### src/rtl/mem_port_arbiter_pkg.sv
// Shared encodings for the unified instruction/data memory port arbiter.
// Access sizes, owner tags and arbiter FSM states.
package mem_port_arbiter_pkg;

  localparam logic [1:0] SIZE_B = 2'b00;
  localparam logic [1:0] SIZE_H = 2'b01;
  localparam logic [1:0] SIZE_W = 2'b10;

  typedef enum logic [1:0] {
    OWN_NONE = 2'd0,
    OWN_IF   = 2'd1,
    OWN_DM   = 2'd2
  } owner_e;

  typedef enum logic {
    ST_IDLE = 1'b0,
    ST_WAIT = 1'b1
  } state_e;

endpackage

### src/rtl/mem_port_arbiter_lat_timer.sv
// Loadable down-counter timing the single outstanding memory access.
// o_done is a registered pulse exactly MEM_LAT cycles after the i_load cycle.
module mem_port_arbiter_lat_timer #(
  parameter int MEM_LAT = 1
) (
  input  logic clk,
  input  logic rst,
  input  logic i_load,
  output logic o_done
);

  localparam logic [1:0] LOAD_VAL = 2'(MEM_LAT - 1);

  logic [1:0] r_cnt;
  logic       r_done;

  // A new load in the done cycle restarts the count for the back-to-back access.
  always_ff @(posedge clk) begin
    if (rst) begin
      r_cnt  <= '0;
      r_done <= 1'b0;
    end else if (i_load) begin
      r_cnt  <= LOAD_VAL;
      r_done <= (MEM_LAT == 1);
    end else begin
      r_done <= (r_cnt == 2'd1);
      if (r_cnt != 2'd0) r_cnt <= r_cnt - 2'd1;
    end
  end

  assign o_done = r_done;

endmodule

### src/rtl/mem_port_arbiter.sv
// Arbitrates one single-ported memory between instruction fetch and load/store,
// with data priority bounded by a fetch starvation limit and one access in flight.
module mem_port_arbiter
  import mem_port_arbiter_pkg::*;
#(
  parameter int ADDR_W     = 8,
  parameter int DATA_W     = 32,
  parameter int MEM_LAT    = 1,
  parameter int STARVE_MAX = 4
) (
  input  logic              clk,
  input  logic              rst,
  input  logic              if_req,
  input  logic [ADDR_W-1:0] if_addr,
  output logic              if_gnt,
  output logic              if_rvalid,
  output logic [DATA_W-1:0] if_rdata,
  input  logic              dm_req,
  input  logic              dm_we,
  input  logic [1:0]        dm_size,
  input  logic [ADDR_W-1:0] dm_addr,
  input  logic [DATA_W-1:0] dm_wdata,
  output logic              dm_gnt,
  output logic              dm_rvalid,
  output logic [DATA_W-1:0] dm_rdata,
  output logic              mem_en,
  output logic              mem_we,
  output logic [1:0]        mem_size,
  output logic [ADDR_W-1:0] mem_addr,
  output logic [DATA_W-1:0] mem_wdata,
  input  logic [DATA_W-1:0] mem_rdata
);

  localparam logic [3:0] STARVE_LIM = 4'(STARVE_MAX);

  state_e     r_state, w_state_nxt;
  owner_e     r_owner, w_owner_nxt;
  logic [3:0] r_starve, w_starve_nxt;
  logic       r_we;

  logic w_done, w_rv, w_can_issue, w_if_wins, w_if_gnt, w_dm_gnt, w_issue;

  // Issue is legal when idle or in the cycle the outstanding access returns.
  assign w_rv        = w_done && !rst;
  assign w_can_issue = !rst && ((r_state == ST_IDLE) || w_done);
  assign w_if_wins   = if_req && (!dm_req || (r_starve == STARVE_LIM));
  assign w_if_gnt    = w_can_issue && w_if_wins;
  assign w_dm_gnt    = w_can_issue && dm_req && !w_if_wins;
  assign w_issue     = w_if_gnt || w_dm_gnt;

  mem_port_arbiter_lat_timer #(
    .MEM_LAT(MEM_LAT)
  ) u_timer (
    .clk   (clk),
    .rst   (rst),
    .i_load(w_issue),
    .o_done(w_done)
  );

  always_ff @(posedge clk) begin
    if (rst) begin
      r_state  <= ST_IDLE;
      r_owner  <= OWN_NONE;
      r_starve <= '0;
    end else begin
      r_state  <= w_state_nxt;
      r_owner  <= w_owner_nxt;
      r_starve <= w_starve_nxt;
    end
  end

  always_ff @(posedge clk) begin
    if (w_issue) r_we <= w_dm_gnt && dm_we;
  end

  always_comb begin
    w_state_nxt  = r_state;
    w_owner_nxt  = r_owner;
    w_starve_nxt = r_starve;
    if (w_issue) begin
      w_state_nxt = ST_WAIT;
      w_owner_nxt = w_if_gnt ? OWN_IF : OWN_DM;
    end else if (w_done) begin
      w_state_nxt = ST_IDLE;
      w_owner_nxt = OWN_NONE;
    end
    if (w_if_gnt || !if_req) begin
      w_starve_nxt = '0;
    end else if (w_dm_gnt && (r_starve != STARVE_LIM)) begin
      w_starve_nxt = r_starve + 4'd1;
    end
  end

  always_comb begin
    if_gnt    = w_if_gnt;
    dm_gnt    = w_dm_gnt;
    mem_en    = w_issue;
    mem_we    = w_dm_gnt && dm_we;
    mem_size  = '0;
    mem_addr  = '0;
    mem_wdata = '0;
    if (w_if_gnt) begin
      mem_size = SIZE_W;
      mem_addr = if_addr;
    end else if (w_dm_gnt) begin
      mem_size = dm_size;
      mem_addr = dm_addr;
      if (dm_we) mem_wdata = dm_wdata;
    end
    if_rvalid = w_rv && (r_owner == OWN_IF);
    dm_rvalid = w_rv && (r_owner == OWN_DM);
    if_rdata  = if_rvalid ? mem_rdata : '0;
    dm_rdata  = (dm_rvalid && !r_we) ? mem_rdata : '0;
  end

endmodule
### config.mk
export PLATFORM = ihp-sg13g2
export DESIGN_NAME = mem_port_arbiter
export DESIGN_NICKNAME = d
export VERILOG_FILES = /design/src/rtl/mem_port_arbiter_pkg.sv /design/src/rtl/mem_port_arbiter_lat_timer.sv /design/src/rtl/mem_port_arbiter.sv
export SDC_FILE = /design/constraint.sdc
export NUM_CORES = 1
export LEC_CHECK = 0
export BUFFER_PORTS_ARGS = -buffer_cell sg13g2_buf_2
export CAP_MARGIN = 20
export CORE_UTILIZATION = 36
export CTS_CLUSTER_DIAMETER = 150
export CTS_CLUSTER_SIZE = 7
export DETAILED_ROUTE_END_ITERATION = 7
export GPL_TIMING_DRIVEN = 0
export HOLD_SLACK_MARGIN = 0.02
export PLACE_DENSITY = 0.93
export SLEW_MARGIN = 15
export SYNTH_ARGS = -nofsm -noshare
export SYNTH_HDL_FRONTEND = slang
export SYNTH_SLANG_ARGS = --single-unit
export TNS_END_PERCENT = 30
### constraint.sdc
create_clock -name clk -period 1.3 [get_ports clk]
set_input_delay 0.26 -clock clk [delete_from_list [all_inputs] [get_ports clk]]
set_output_delay 0.26 -clock clk [all_outputs]
set_load 0.03 [all_outputs]
==> impl_metrics.yaml, run 1 <==
die:
  chipHeight_microns: 118
  initial_utilization: 0.380
  num_io_pins: 199
  floorplan.die.width_microns: 118
  placement_rows: 21
synth:
  postSynthRegisterBits: 11
  yosysTopAreaCell: "and2_1"
  synth_common_cells: "and2_1 (96), nand3_1 (17), a21oi_1 (14), dfrbpq_1 (11), inv_1 (8)"
  synthesis.instances: 206
  synthTopCellsByArea: "and2_1 (35%), dfrbpq_1 (22%), nand3_1 (6.2%)"
  netlist.area_leader.share: 0.349
  ys_seq_area_frac: 0.216
  yosysWarningCount: 1
  post_synth.cell_area_avg_sq_um: 12.1
  synthesis.area_sq_mm: 0.00249
  yosysMostFrequentCell: "and2_1"
  synth.distinct_cells: 29
  ys.flop_type: "dfrbpq_1"
placement:
  placement.io_buffers: 198
  place_ws_ns: -0.442
  gp_congestion: 0.572
  post_placement_cell_count: 430
  place_hpwl_mm: 9.77
cts:
  post_cts_hold_buffer_count: 0
  clock-root-buffer: "buf_4"
  clock_sink_count: 11
  cts_resized: 240
  number_of_buffers_inserted_to_repair_setup_after_cts: 21
  ctsLongestPathBuffers: 2
  ctsHtreeMaxLevel: 1
  cts_buffers: 3
run_status:
  lastStage: "clock tree synthesis"
  stop_error: "[ERROR DPL-0033] detailed placement checks failed during check placement."
  status: "stopped before the end"
through the flow:
step	setup TNS, ns	cell area, sq um	util	hold WS (ns)
floorplan	-1.56	2630	-	0.254
global placement	-6.69	4420	0.675	0.267
detailed placement	-25.66	4540	0.693	0.271
logic make-up after synthesis:
group | share of synthesized area
AO/OA/AOI/OAI | 0.0742
XOR/XNOR | 0.00582
buffers and inverters | 0.147
flip-flops | 0.216
other | 0.00291
AND/OR/NAND/NOR | 0.554
==> inputs of run 2 (changes only) <==
--- a/config.mk
+++ b/config.mk
@@ -7,13 +7,11 @@
 export LEC_CHECK = 0
 export BUFFER_PORTS_ARGS = -buffer_cell sg13g2_buf_2
 export CAP_MARGIN = 20
-export CORE_UTILIZATION = 36
-export CTS_CLUSTER_DIAMETER = 150
-export CTS_CLUSTER_SIZE = 7
+export CORE_AREA = 18 18 109 112
 export DETAILED_ROUTE_END_ITERATION = 7
+export DIE_AREA = 0 0 127 130
 export GPL_TIMING_DRIVEN = 0
-export HOLD_SLACK_MARGIN = 0.02
-export PLACE_DENSITY = 0.93
+export PLACE_DENSITY_LB_ADDON = 0.15
 export SLEW_MARGIN = 15
 export SYNTH_ARGS = -nofsm -noshare
 export SYNTH_HDL_FRONTEND = slang
==> run 2 against run 1 <==
  * The flow now finishes, with violations (negative setup slack)
  * Synthesized cell count unchanged
  * Area after synthesis is the same
==> impl_metrics.yaml, run 2 <==
route:
  drt-initial-drc-count: 271
  drt_wl_total_mm: 15.6
  avgViaCountPerCell: 5.56
  detailedRoute.firstPassIterationCount: 4
  detailroute.via_count: 2528
  drt-wirelength-per-cell_microns: 34.3
  drc_errors: 0
  detail-route-antenna-nets: 0
synth:
  synth_common_cells: "and2_1 (96), nand3_1 (17), a21oi_1 (14), dfrbpq_1 (11), inv_1 (8)"
  netlist.area_leader.share: 0.349
  yosysTopAreaCell: "and2_1"
  synthesis.instances: 206
  ys.flop_type: "dfrbpq_1"
  synthTopCellsByArea: "and2_1 (35%), dfrbpq_1 (22%), nand3_1 (6.2%)"
  postSynthRegisterBits: 11
  post_synth.cell_area_avg_sq_um: 12.1
  synth.distinct_cells: 29
  synthesis.area_sq_mm: 0.00249
  yosysWarningCount: 1
  ys_seq_area_frac: 0.216
  yosysMostFrequentCell: "and2_1"
timing:
  skew_ns: 0.00195
  setup_viol_count_final: 110
  final_max_slew_viol_count: 0
  timing.hold.ws_ns: 0.285
  max_freq_ghz: 0.638
  layout_min_cycle_time_ns: 1.57
  setup_total_negative_slack_ns: -21.07
  timing_hold_violations_final: 0
  min_period_over_period: 1.21
  timing.slew.headroom: 0.902
  post-route-worst-setup-slack_ns: -0.267
  fanout_violations: 0
  tightest_slew_ns: 0.247
  grt_setup_unrepaired: "yes"
setup_path:
  worstPathRequired_ns: 1.04
  timing.critical_path.arrival_ns: 1.31
  startpoint_type: "flop"
  worst_setup_path_end_kind: "primary output"
  timing.setup.critical_path_class: "flop to primary output"
  worst-path-max-fanout: 7
run_status:
  failed_checks: "negative setup slack"
  status: "finished, violations left"
final_layout:
  num-nets-final: 543
  largest_register_ffs: 4
  antenna-diode-count: 0
  nFillCells: 273
  fin_util: 0.825
  final_layout_size_suffix_gt1_frac: 0.653
  layout.cells.non_filler: 455
  largest_registers: "r_starve x4, r_owner x2, u_timer.r_cnt x2"
  regMostFlops: "r_starve"
  most_common_cell_after_layout_fill_and_taps_aside: "buf_8"
  syn_to_final_growth_pct: 172
  highest_count_cells_in_the_layout_ignoring_fill_and_taps: "buf_8 (115), buf_2 (102), and2_1 (53)"
die:
  chipHeight_microns: 130
  floorplan.die.width_microns: 127
  num_io_pins: 199
  floorplan.die_area_sq_mm: 0.0165
  tapCellCount: 0
  initial_utilization: 0.303
  core_sq_mm: 0.00823
  placement_rows: 24
cts:
  clock-root-buffer: "buf_4"
  tritoncts: "built"
  clock_sink_count: 11
  ctsLongestPathBuffers: 2
  cts_buffers: 3
  ctsHtreeMaxLevel: 1
  clock_latency_ns: 0.17
  post_cts_hold_buffer_count: 0
  cts.reportedPaths.clkPinSlew_ns: 0.04
pwr:
  power-per-cell-area_mw_per_mm2: 160
  p_sw_frac: 0.256
  leakage_uw: 0.219
  clock_power_share: 0.152
  p_switching_uw: 279
  maximum_resistive_drop_on_vdd_v: 0.00190
  cellInternalPower_uw: 810
  power.sequential.fraction: 0.440
  combinationalPowerShare: 0.408
placement:
  gp_congestion: 0.592
  place_hpwl_mm: 9.17
  placement.io_buffers: 198
  post_placement_cell_count: 430
flow_run:
  max_cap_viol_count: 0
global_routing:
  grtUsageTotal: 0.109
  grt_pass1_wl_mm: 19.3
  grt_start_max_net_pins: 9
  first_global_vias: 2284
  grt.overflow.total: 0
  number_of_antenna_violations_at_the_first_check_in_global_routing: 0
worst_hold_path:
  worst_hold_path_type: "flop to flop"
==> run 2: kinds of logic (layout without fill, tap and decap cells) <==
family	Yosys count	after routing	synth area share
and+or+nand+nor	148	148	0.554
buffers and inverters	25	264	0.147
AOI/OAI and AO/OA	20	20	0.0742
DFF	11	11	0.216
other	1	11	0.00291
xor gates and xnor gates	1	1	0.00582
==> run 2: path summary, 6_finish.rpt <==
kind	start	to	slack, ns	cells after the start
hold / removal	u_timer.r_cnt[0]$_SDFFE_PP0P_	u_timer.r_cnt[0]$_SDFFE_PP0P_	0.28	1
hold reg to reg	u_timer.r_cnt[0]$_SDFFE_PP0P_	u_timer.r_cnt[0]$_SDFFE_PP0P_	0.28	1
setup / recovery	r_starve[0]$_SDFFE_PP0P_	mem_wdata[7]	-0.27	9
setup reg to reg	u_timer.o_done$_SDFF_PP0_	r_starve[0]$_SDFFE_PP0P_	0.25	8
==> run 2: power by group through the flow <==
stage	clock network [uW]	registers, uW	logic, uW
CTS	164	478	386
global placement	0	483	280
floorplan	0	482	141
detailed placement	0	483	292
global route	183	480	466
finish	166	479	444
==> run 2: area by class of cell <==
cell class              instances  area, sq um  share of cell area
repair buffers                236         4000               0.590
multi-input cells             169         1720               0.254
flip-flops and latches         11          546              0.0804
plain buffers                  16          345              0.0508
tie cells                      11         79.8              0.0118
clock buffers                   3         43.5             0.00641
inverters                       8         43.5             0.00641
clock inverters                 1         5.44            0.000801
==> run 2: what timing repair did <==
item                                    4_1_cts  5_1_grt
setup buffers                                13        9
endpoints found under the setup margin      106      110
resized for setup                           252       46
pin swaps                                    73       16
==> run 2: stage by stage <==
stage / cell area (sq um) / power, uW / setup WS (ns)
floorplan: 2630 / 624 / -0.0519
global placement: 4420 / 764 / -0.100
detailed placement: 4540 / 776 / -0.409
CTS: 6410 / 1030 / -0.239
global route: 6790 / 1130 / -0.353
finish: 6790 / 1090 / -0.267
==> run 2: routing by layer <==
layer	GRT usage	routed length [microns]
Metal2	0.302	8340
Metal3	0.144	5860
Metal4	0.00697	1390
Metal5	0	0
==> run 2: critical path: stages, from the launching register on <==
cell and delay (ns):
dfrbpq_2 0.19, or2_1 0.11, or3_1 0.19, buf_8 0.10, and4_1 0.10, buf_8 0.10
buf_16 0.08, buf_1 0.07, and2_1 0.10, buf_8 0.09
No activity file was read; power rests on OpenSTA's default activity.
==> inputs of run 3 (changes only) <==
--- a/config.mk
+++ b/config.mk
@@ -8,6 +8,7 @@
 export BUFFER_PORTS_ARGS = -buffer_cell sg13g2_buf_2
 export CAP_MARGIN = 20
 export CORE_AREA = 18 18 109 112
+export CTS_CLUSTER_SIZE = 8
 export DETAILED_ROUTE_END_ITERATION = 7
 export DIE_AREA = 0 0 127 130
 export GPL_TIMING_DRIVEN = 0
@@ -15,5 +16,6 @@
 export SLEW_MARGIN = 15
 export SYNTH_ARGS = -nofsm -noshare
 export SYNTH_HDL_FRONTEND = slang
+export SYNTH_HIERARCHICAL = 1
 export SYNTH_SLANG_ARGS = --single-unit
 export TNS_END_PERCENT = 30
==> run 3 against run 2 <==
  * The flow still finishes with violations (negative setup slack)
  * Global-route usage fell by 0.94 points
  * Fmax rose by 6.9%
  * Routed wire length fell by 19%
  * Design area fell by 7.2%
  * Cell count fell by 2.4%
  * Total power fell by 6.5%
  * Utilization fell by 5.9 points
  * Critical path type is now input port to primary output
  * Die area did not move
  * Non-clock buffer count fell by 12
==> impl_metrics.yaml, run 3 <==
run_status:
  status: "finished, violations left"
  failed_checks: "negative setup slack"
final_layout:
  nFillCells: 338
  layout.cells.non_filler: 444
  final_layout_size_suffix_gt1_frac: 0.631
  fin_util: 0.766
  multi_input_area_sq_mm: 0.00167
  largest_register_ffs: 4
  antenna-diode-count: 0
  seq_area_sq_um: 546
  syn_to_final_growth_pct: 150
  final_design_area_no_fill_sq_mm: 0.00631
  largest_registers: "r_starve x4, r_owner x2, u_timer/r_cnt x2"
  most_common_cell_after_layout_fill_and_taps_aside: "buf_2"
  num-nets-final: 532
  regMostFlops: "r_starve"
  highest_count_cells_in_the_layout_ignoring_fill_and_taps: "buf_2 (116), buf_8 (89), and2_1 (61)"
route:
  detailroute.via_count: 2184
  drt-initial-drc-count: 128
  wl_metal3_mm: 4.49
  drc_errors: 0
  wl_metal4_microns: 296
  drt_wl_total_mm: 12.6
  avgViaCountPerCell: 4.92
  wl_metal2_mm: 7.78
  detailedRoute.firstPassIterationCount: 4
  drt-wirelength-per-cell_microns: 28.3
  detail-route-antenna-nets: 0
die:
  num_io_pins: 199
  floorplan.die.width_microns: 127
  placement_rows: 24
  floorplan.die_area_sq_mm: 0.0165
  core_sq_mm: 0.00823
  chipHeight_microns: 130
  tapCellCount: 0
  initial_utilization: 0.306
global_routing:
  grt.overflow.total: 0
  first_global_vias: 2148
  grt_pass1_wl_mm: 17.9
  grt_start_max_net_pins: 9
  grtUsageTotal: 0.0993
  number_of_antenna_violations_at_the_first_check_in_global_routing: 0
synth:
  synthTopCellsByArea: "and2_1 (35%), dfrbpq_1 (21%), nand3_1 (6.8%)"
  synthesis.area_sq_mm: 0.00252
  ys.flop_type: "dfrbpq_1"
  post_synth.cell_area_avg_sq_um: 12.2
  synthesis.instances: 206
  yosysTopAreaCell: "and2_1"
  synth.distinct_cells: 33
  yosysWarningCount: 4
  synth_common_cells: "and2_1 (97), nand3_1 (19), a21oi_1 (13), dfrbpq_1 (11)"
  yosysMostFrequentCell: "and2_1"
  postSynthRegisterBits: 11
  netlist.area_leader.share: 0.349
  ys_seq_area_frac: 0.214
setup_path:
  worst_setup_path_startpoint: "rst"
  startpoint_type: "input port"
  timing.setup.critical_path_class: "input port to primary output"
  worst-path-max-fanout: 8
  worstPathRequired_ns: 1.04
  timing.rr.start: "r_state$_SDFFE_PP0P_"
  worst-r2r-cell-count: 4
  worst_setup_path_end_kind: "primary output"
  timing.critical_path.arrival_ns: 1.21
pwr:
  power-per-cell-area_mw_per_mm2: 162
  power.sequential.fraction: 0.471
  cellInternalPower_uw: 773
  clock_power_share: 0.158
  maximum_resistive_drop_on_vdd_v: 0.00291
  p_switching_uw: 246
  p_sw_frac: 0.241
  leakage_uw: 0.227
  report.power.total_uw: 1020
  combinationalPowerShare: 0.371
cts:
  cts.reportedPaths.clkPinSlew_ns: 0.04
  cts_buffers: 3
  clock_latency_ns: 0.17
  clock_sink_count: 11
  ctsLongestPathBuffers: 2
  clock-root-buffer: "buf_4"
  tritoncts: "built"
  ctsHtreeMaxLevel: 1
timing:
  setup_viol_count_final: 89
  tightest_slew_ns: 0.407
  layout_min_cycle_time_ns: 1.47
  post-route-worst-setup-slack_ns: -0.166
  min_period_over_period: 1.13
  max_freq_ghz: 0.682
  fanout_violations: 0
  setup_total_negative_slack_ns: -7.66
  timing_hold_violations_final: 0
  grt_setup_unrepaired: "yes"
  final_max_slew_viol_count: 0
  timing.slew.headroom: 0.838
  skew_ns: 0.00366
placement:
  place_hpwl_mm: 9.02
  dpl-instance-area_sq_mm: 0.00455
  gp_congestion: 0.573
  post_placement_cell_count: 429
  placement.io_buffers: 198
worst_hold_path:
  hold_path_depth: 3
  worst_hold_path_type: "input port to flop"
  worst_hold_startpoint: "rst"
flow_run:
  max_cap_viol_count: 0
run 3: cell type report:
type | instances | share of cell area
Timing Repair Buffer | 226 | 0.572
Multi-Input combinational cell | 168 | 0.265
Sequential cell | 11 | 0.0866
Buffer | 14 | 0.0460
Tie cell | 11 | 0.0127
Inverter | 10 | 0.00978
Clock buffer | 3 | 0.00691
Clock inverter | 1 | 0.000863
run 3: logic make-up (layout without fill, tap and decap cells):
logic type	after synthesis	after routing	synth area share
AOI/OAI and AO/OA	20	20	0.0756
xor gates and xnor gates	1	1	0.00576
buffers and inverters	25	254	0.143
DFF	11	11	0.214
other	2	11	0.00576
and+or+nand+nor	147	147	0.556
run 3: power by group through the flow:
stage | Sequential (uW) | Clock [uW] | Combinational (uW)
3_5_place_dp | 485 | 0 | 289
3_3_place_gp | 485 | 0 | 278
6_report | 480 | 161 | 378
2_1_floorplan | 483 | 0 | 138
5_1_grt | 481 | 180 | 402
4_1_cts | 480 | 167 | 369
run 3: metrics by stage:
step                hold slack, ns  setup slack, ns
global placement             0.282           -0.168
floorplan                    0.273          -0.0416
finish                       0.257           -0.166
global route                 0.254           -0.224
CTS                          0.253           -0.149
detailed placement           0.288           -0.397
run 3: path summary, 6_finish.rpt:
check                                                endpoint  slack (ns)
worst min-delay path                u_timer/o_done$_SDFF_PP0_        0.26
worst max-delay path                             dm_rdata[10]       -0.17
worst min register to register  u_timer/r_cnt[0]$_SDFFE_PP0P_        0.30
worst max register to register        r_owner[0]$_SDFFE_PP0P_        0.31
run 3: critical path: stages:
cell and delay (ns):
buf_16 0.06, buf_16 0.07, nand2b_2 0.11, nor3_2 0.09, nor2b_2 0.22, buf_8 0.13, buf_16 0.07, and2_2 0.11
buf_8 0.09
run 3: layer usage:
layer | vias up | global-route usage | part of all wire
Metal1 | 1130 | - | -
Metal2 | 996 | 0.295 | 0.62
Metal3 | 56 | 0.121 | 0.36
Metal4 | 2 | 0 | 0.024
Metal5 | - | 0 | 0.00032
run 3: repair_timing:
action	4_1_cts	5_1_grt
pin swaps	64	6
setup buffers	17	1
cloned	0	0
endpoints found under the setup margin	107	105
hold buffers	0	0
resized for setup	223	8
==> inputs of run 4 (changes only) <==
--- a/config.mk
+++ b/config.mk
@@ -5,15 +5,15 @@
 export SDC_FILE = /design/constraint.sdc
 export NUM_CORES = 1
 export LEC_CHECK = 0
-export BUFFER_PORTS_ARGS = -buffer_cell sg13g2_buf_2
 export CAP_MARGIN = 20
 export CORE_AREA = 18 18 109 112
 export CTS_CLUSTER_SIZE = 8
 export DETAILED_ROUTE_END_ITERATION = 7
 export DIE_AREA = 0 0 127 130
+export DONT_BUFFER_PORTS = 1
 export GPL_TIMING_DRIVEN = 0
 export PLACE_DENSITY_LB_ADDON = 0.15
-export SLEW_MARGIN = 15
+export SLEW_MARGIN = 20
 export SYNTH_ARGS = -nofsm -noshare
 export SYNTH_HDL_FRONTEND = slang
 export SYNTH_HIERARCHICAL = 1
==> constraint.sdc (replaced) <==
create_clock -name clk -period 1.8 [get_ports clk]
set_input_delay 0.36 -clock clk [delete_from_list [all_inputs] [get_ports clk]]
set_output_delay 0.36 -clock clk [all_outputs]
set_load 0.03 [all_outputs]
==> run 4 against run 3 <==
  * The run now ends clean
  * Setup slack improved by 0.24 ns
  * Worst hold slack got worse by 0.025 ns
  * Die area did not move
  * Clock power fell by 25%
  * Critical path depth fell by 3
  * Highest routed layer is now Metal4
==> impl_metrics.yaml, run 4 (synthesis gave the netlist of run 3 again) <==
pwr:
  leakage_uw: 0.352
  maximum_resistive_drop_on_vdd_v: 0.00219
  power.sequential.fraction: 0.592
  clock_power_share: 0.205
  p_sw_frac: 0.238
  report.power.total_uw: 586
  combinationalPowerShare: 0.204
  p_switching_uw: 139
  cellInternalPower_uw: 447
  power-per-cell-area_mw_per_mm2: 205
timing:
  tightest_slew_ns: 0.808
  skew_ns: 0.00590
  post-route-worst-setup-slack_ns: 0.0764
  fanout_violations: 0
  layout_min_cycle_time_ns: 1.72
  setup_total_negative_slack_ns: 0
  min_period_over_period: 0.958
  grt_setup_unrepaired: "no"
  setup_viol_count_final: 0
  final_max_slew_viol_count: 0
  max_freq_ghz: 0.580
  timing_hold_violations_final: 0
  timing.slew.headroom: 0.678
  timing.hold.ws_ns: 0.232
route:
  drt_wl_total_mm: 8.13
  avgViaCountPerCell: 5.69
  detailedRoute.firstPassIterationCount: 4
  drt-initial-drc-count: 107
  detailroute.via_count: 1349
  drt-wirelength-per-cell_microns: 34.3
  drc_errors: 0
  detail-route-antenna-nets: 0
cts:
  ctsHtreeMaxLevel: 1
  cts.reportedPaths.clkPinSlew_ns: 0.05
  clock-root-buffer: "buf_4"
  cts_buffers: 3
  tritoncts: "built"
  clock_latency_ns: 0.17
  ctsLongestPathBuffers: 2
  clock_sink_count: 11
  post_cts_hold_buffer_count: 0
final_layout:
  syn_to_final_growth_pct: 13.5
  largest_registers: "r_starve x4, r_owner x2, u_timer/r_cnt x2"
  final_layout_size_suffix_gt1_frac: 0.308
  highest_count_cells_in_the_layout_ignoring_fill_and_taps: "and2_1 (54), and2_2 (43), buf_1 (20)"
  regMostFlops: "r_starve"
  largest_register_ffs: 4
  antenna-diode-count: 0
  most_common_cell_after_layout_fill_and_taps_aside: "and2_1"
  num-nets-final: 325
  layout.cells.non_filler: 237
run_status:
  status: "finished, final reports clean"
setup_path:
  worst_setup_path_end_kind: "primary output"
  worst-path-max-fanout: 12
  startpoint_type: "input port"
  worstPathRequired_ns: 1.44
  timing.setup.critical_path_class: "input port to primary output"
  timing.critical_path.arrival_ns: 1.36
placement:
  place_hpwl_mm: 7.20
  post_placement_cell_count: 229
  place_ws_ns: -0.0595
  placement.io_buffers: 0
  gp_congestion: 0.594
global_routing:
  grt_pass1_wl_mm: 11.3
  grt_start_max_net_pins: 13
  grt.overflow.total: 0
  number_of_antenna_violations_at_the_first_check_in_global_routing: 0
  first_global_vias: 1357
  grtUsageTotal: 0.0606
die:
  tapCellCount: 0
  initial_utilization: 0.306
  floorplan.die.width_microns: 127
  core_sq_mm: 0.00823
  placement_rows: 24
  num_io_pins: 199
  floorplan.die_area_sq_mm: 0.0165
  chipHeight_microns: 130
worst_hold_path:
  worst_hold_path_type: "input port to flop"
flow_run:
  max_cap_viol_count: 0
run 4: final cells by class:
cell class	count	area [sq um]
tie cells	11	79.8
clock inverters	1	5.44
flip-flops and latches	11	544
plain buffers	15	298
inverters	10	61.7
fillers	550	5370
clock buffers	3	43.5
repair buffers	18	143
multi-input cells	168	1680
run 4: per-stage QoR:
stage | area (sq um) | utilization
detailed placement | 2690 | 0.326
global route | 2860 | 0.347
finish | 2860 | 0.347
global placement | 2580 | 0.314
floorplan | 2580 | -
CTS | 2790 | 0.339
run 4: metal layers:
metal   wire [microns]  vias up  track usage
Metal1               -      713            -
Metal5               0        -            0
Metal4              85        0            0
Metal2            4570      623        0.161
Metal3            3480       13       0.0891
run 4: path summary, 6_finish.rpt:
path / to / depth (start not counted) / slack, ns / startpoint
setup reg to reg: r_owner[1]$_SDFFE_PP0P_ / 4 / 0.48 / r_state$_SDFFE_PP0P_
hold reg to reg: u_timer/r_cnt[1]$_SDFFE_PP0P_ / 2 / 0.30 / u_timer/r_cnt[1]$_SDFFE_PP0P_
hold / removal: r_state$_SDFFE_PP0P_ / 1 / 0.23 / rst
setup / recovery: dm_rdata[4] / 6 / 0.08 / rst
run 4: worst max-delay path, cell delays in order:
cell and delay, ns:
nand2b_2 0.10, nor3_2 0.23, nor2b_2 0.27, buf_8 0.12
buf_2 0.10, and2_2 0.17
run 4: what timing repair did:
action,CTS,global route
endpoints found under the setup margin,24,47
resized for setup,27,23
setup buffers,1,3
pin swaps,5,5
run 4: power groups by stage:
stage | clock, uW | combinational, uW | sequential, uW
final | 120 | 119 | 347
after global routing | 137 | 129 | 348
after CTS | 126 | 118 | 346
after detailed placement | 0 | 117 | 350
after global placement | 0 | 114 | 350
after floorplan | 0 | 99.2 | 349
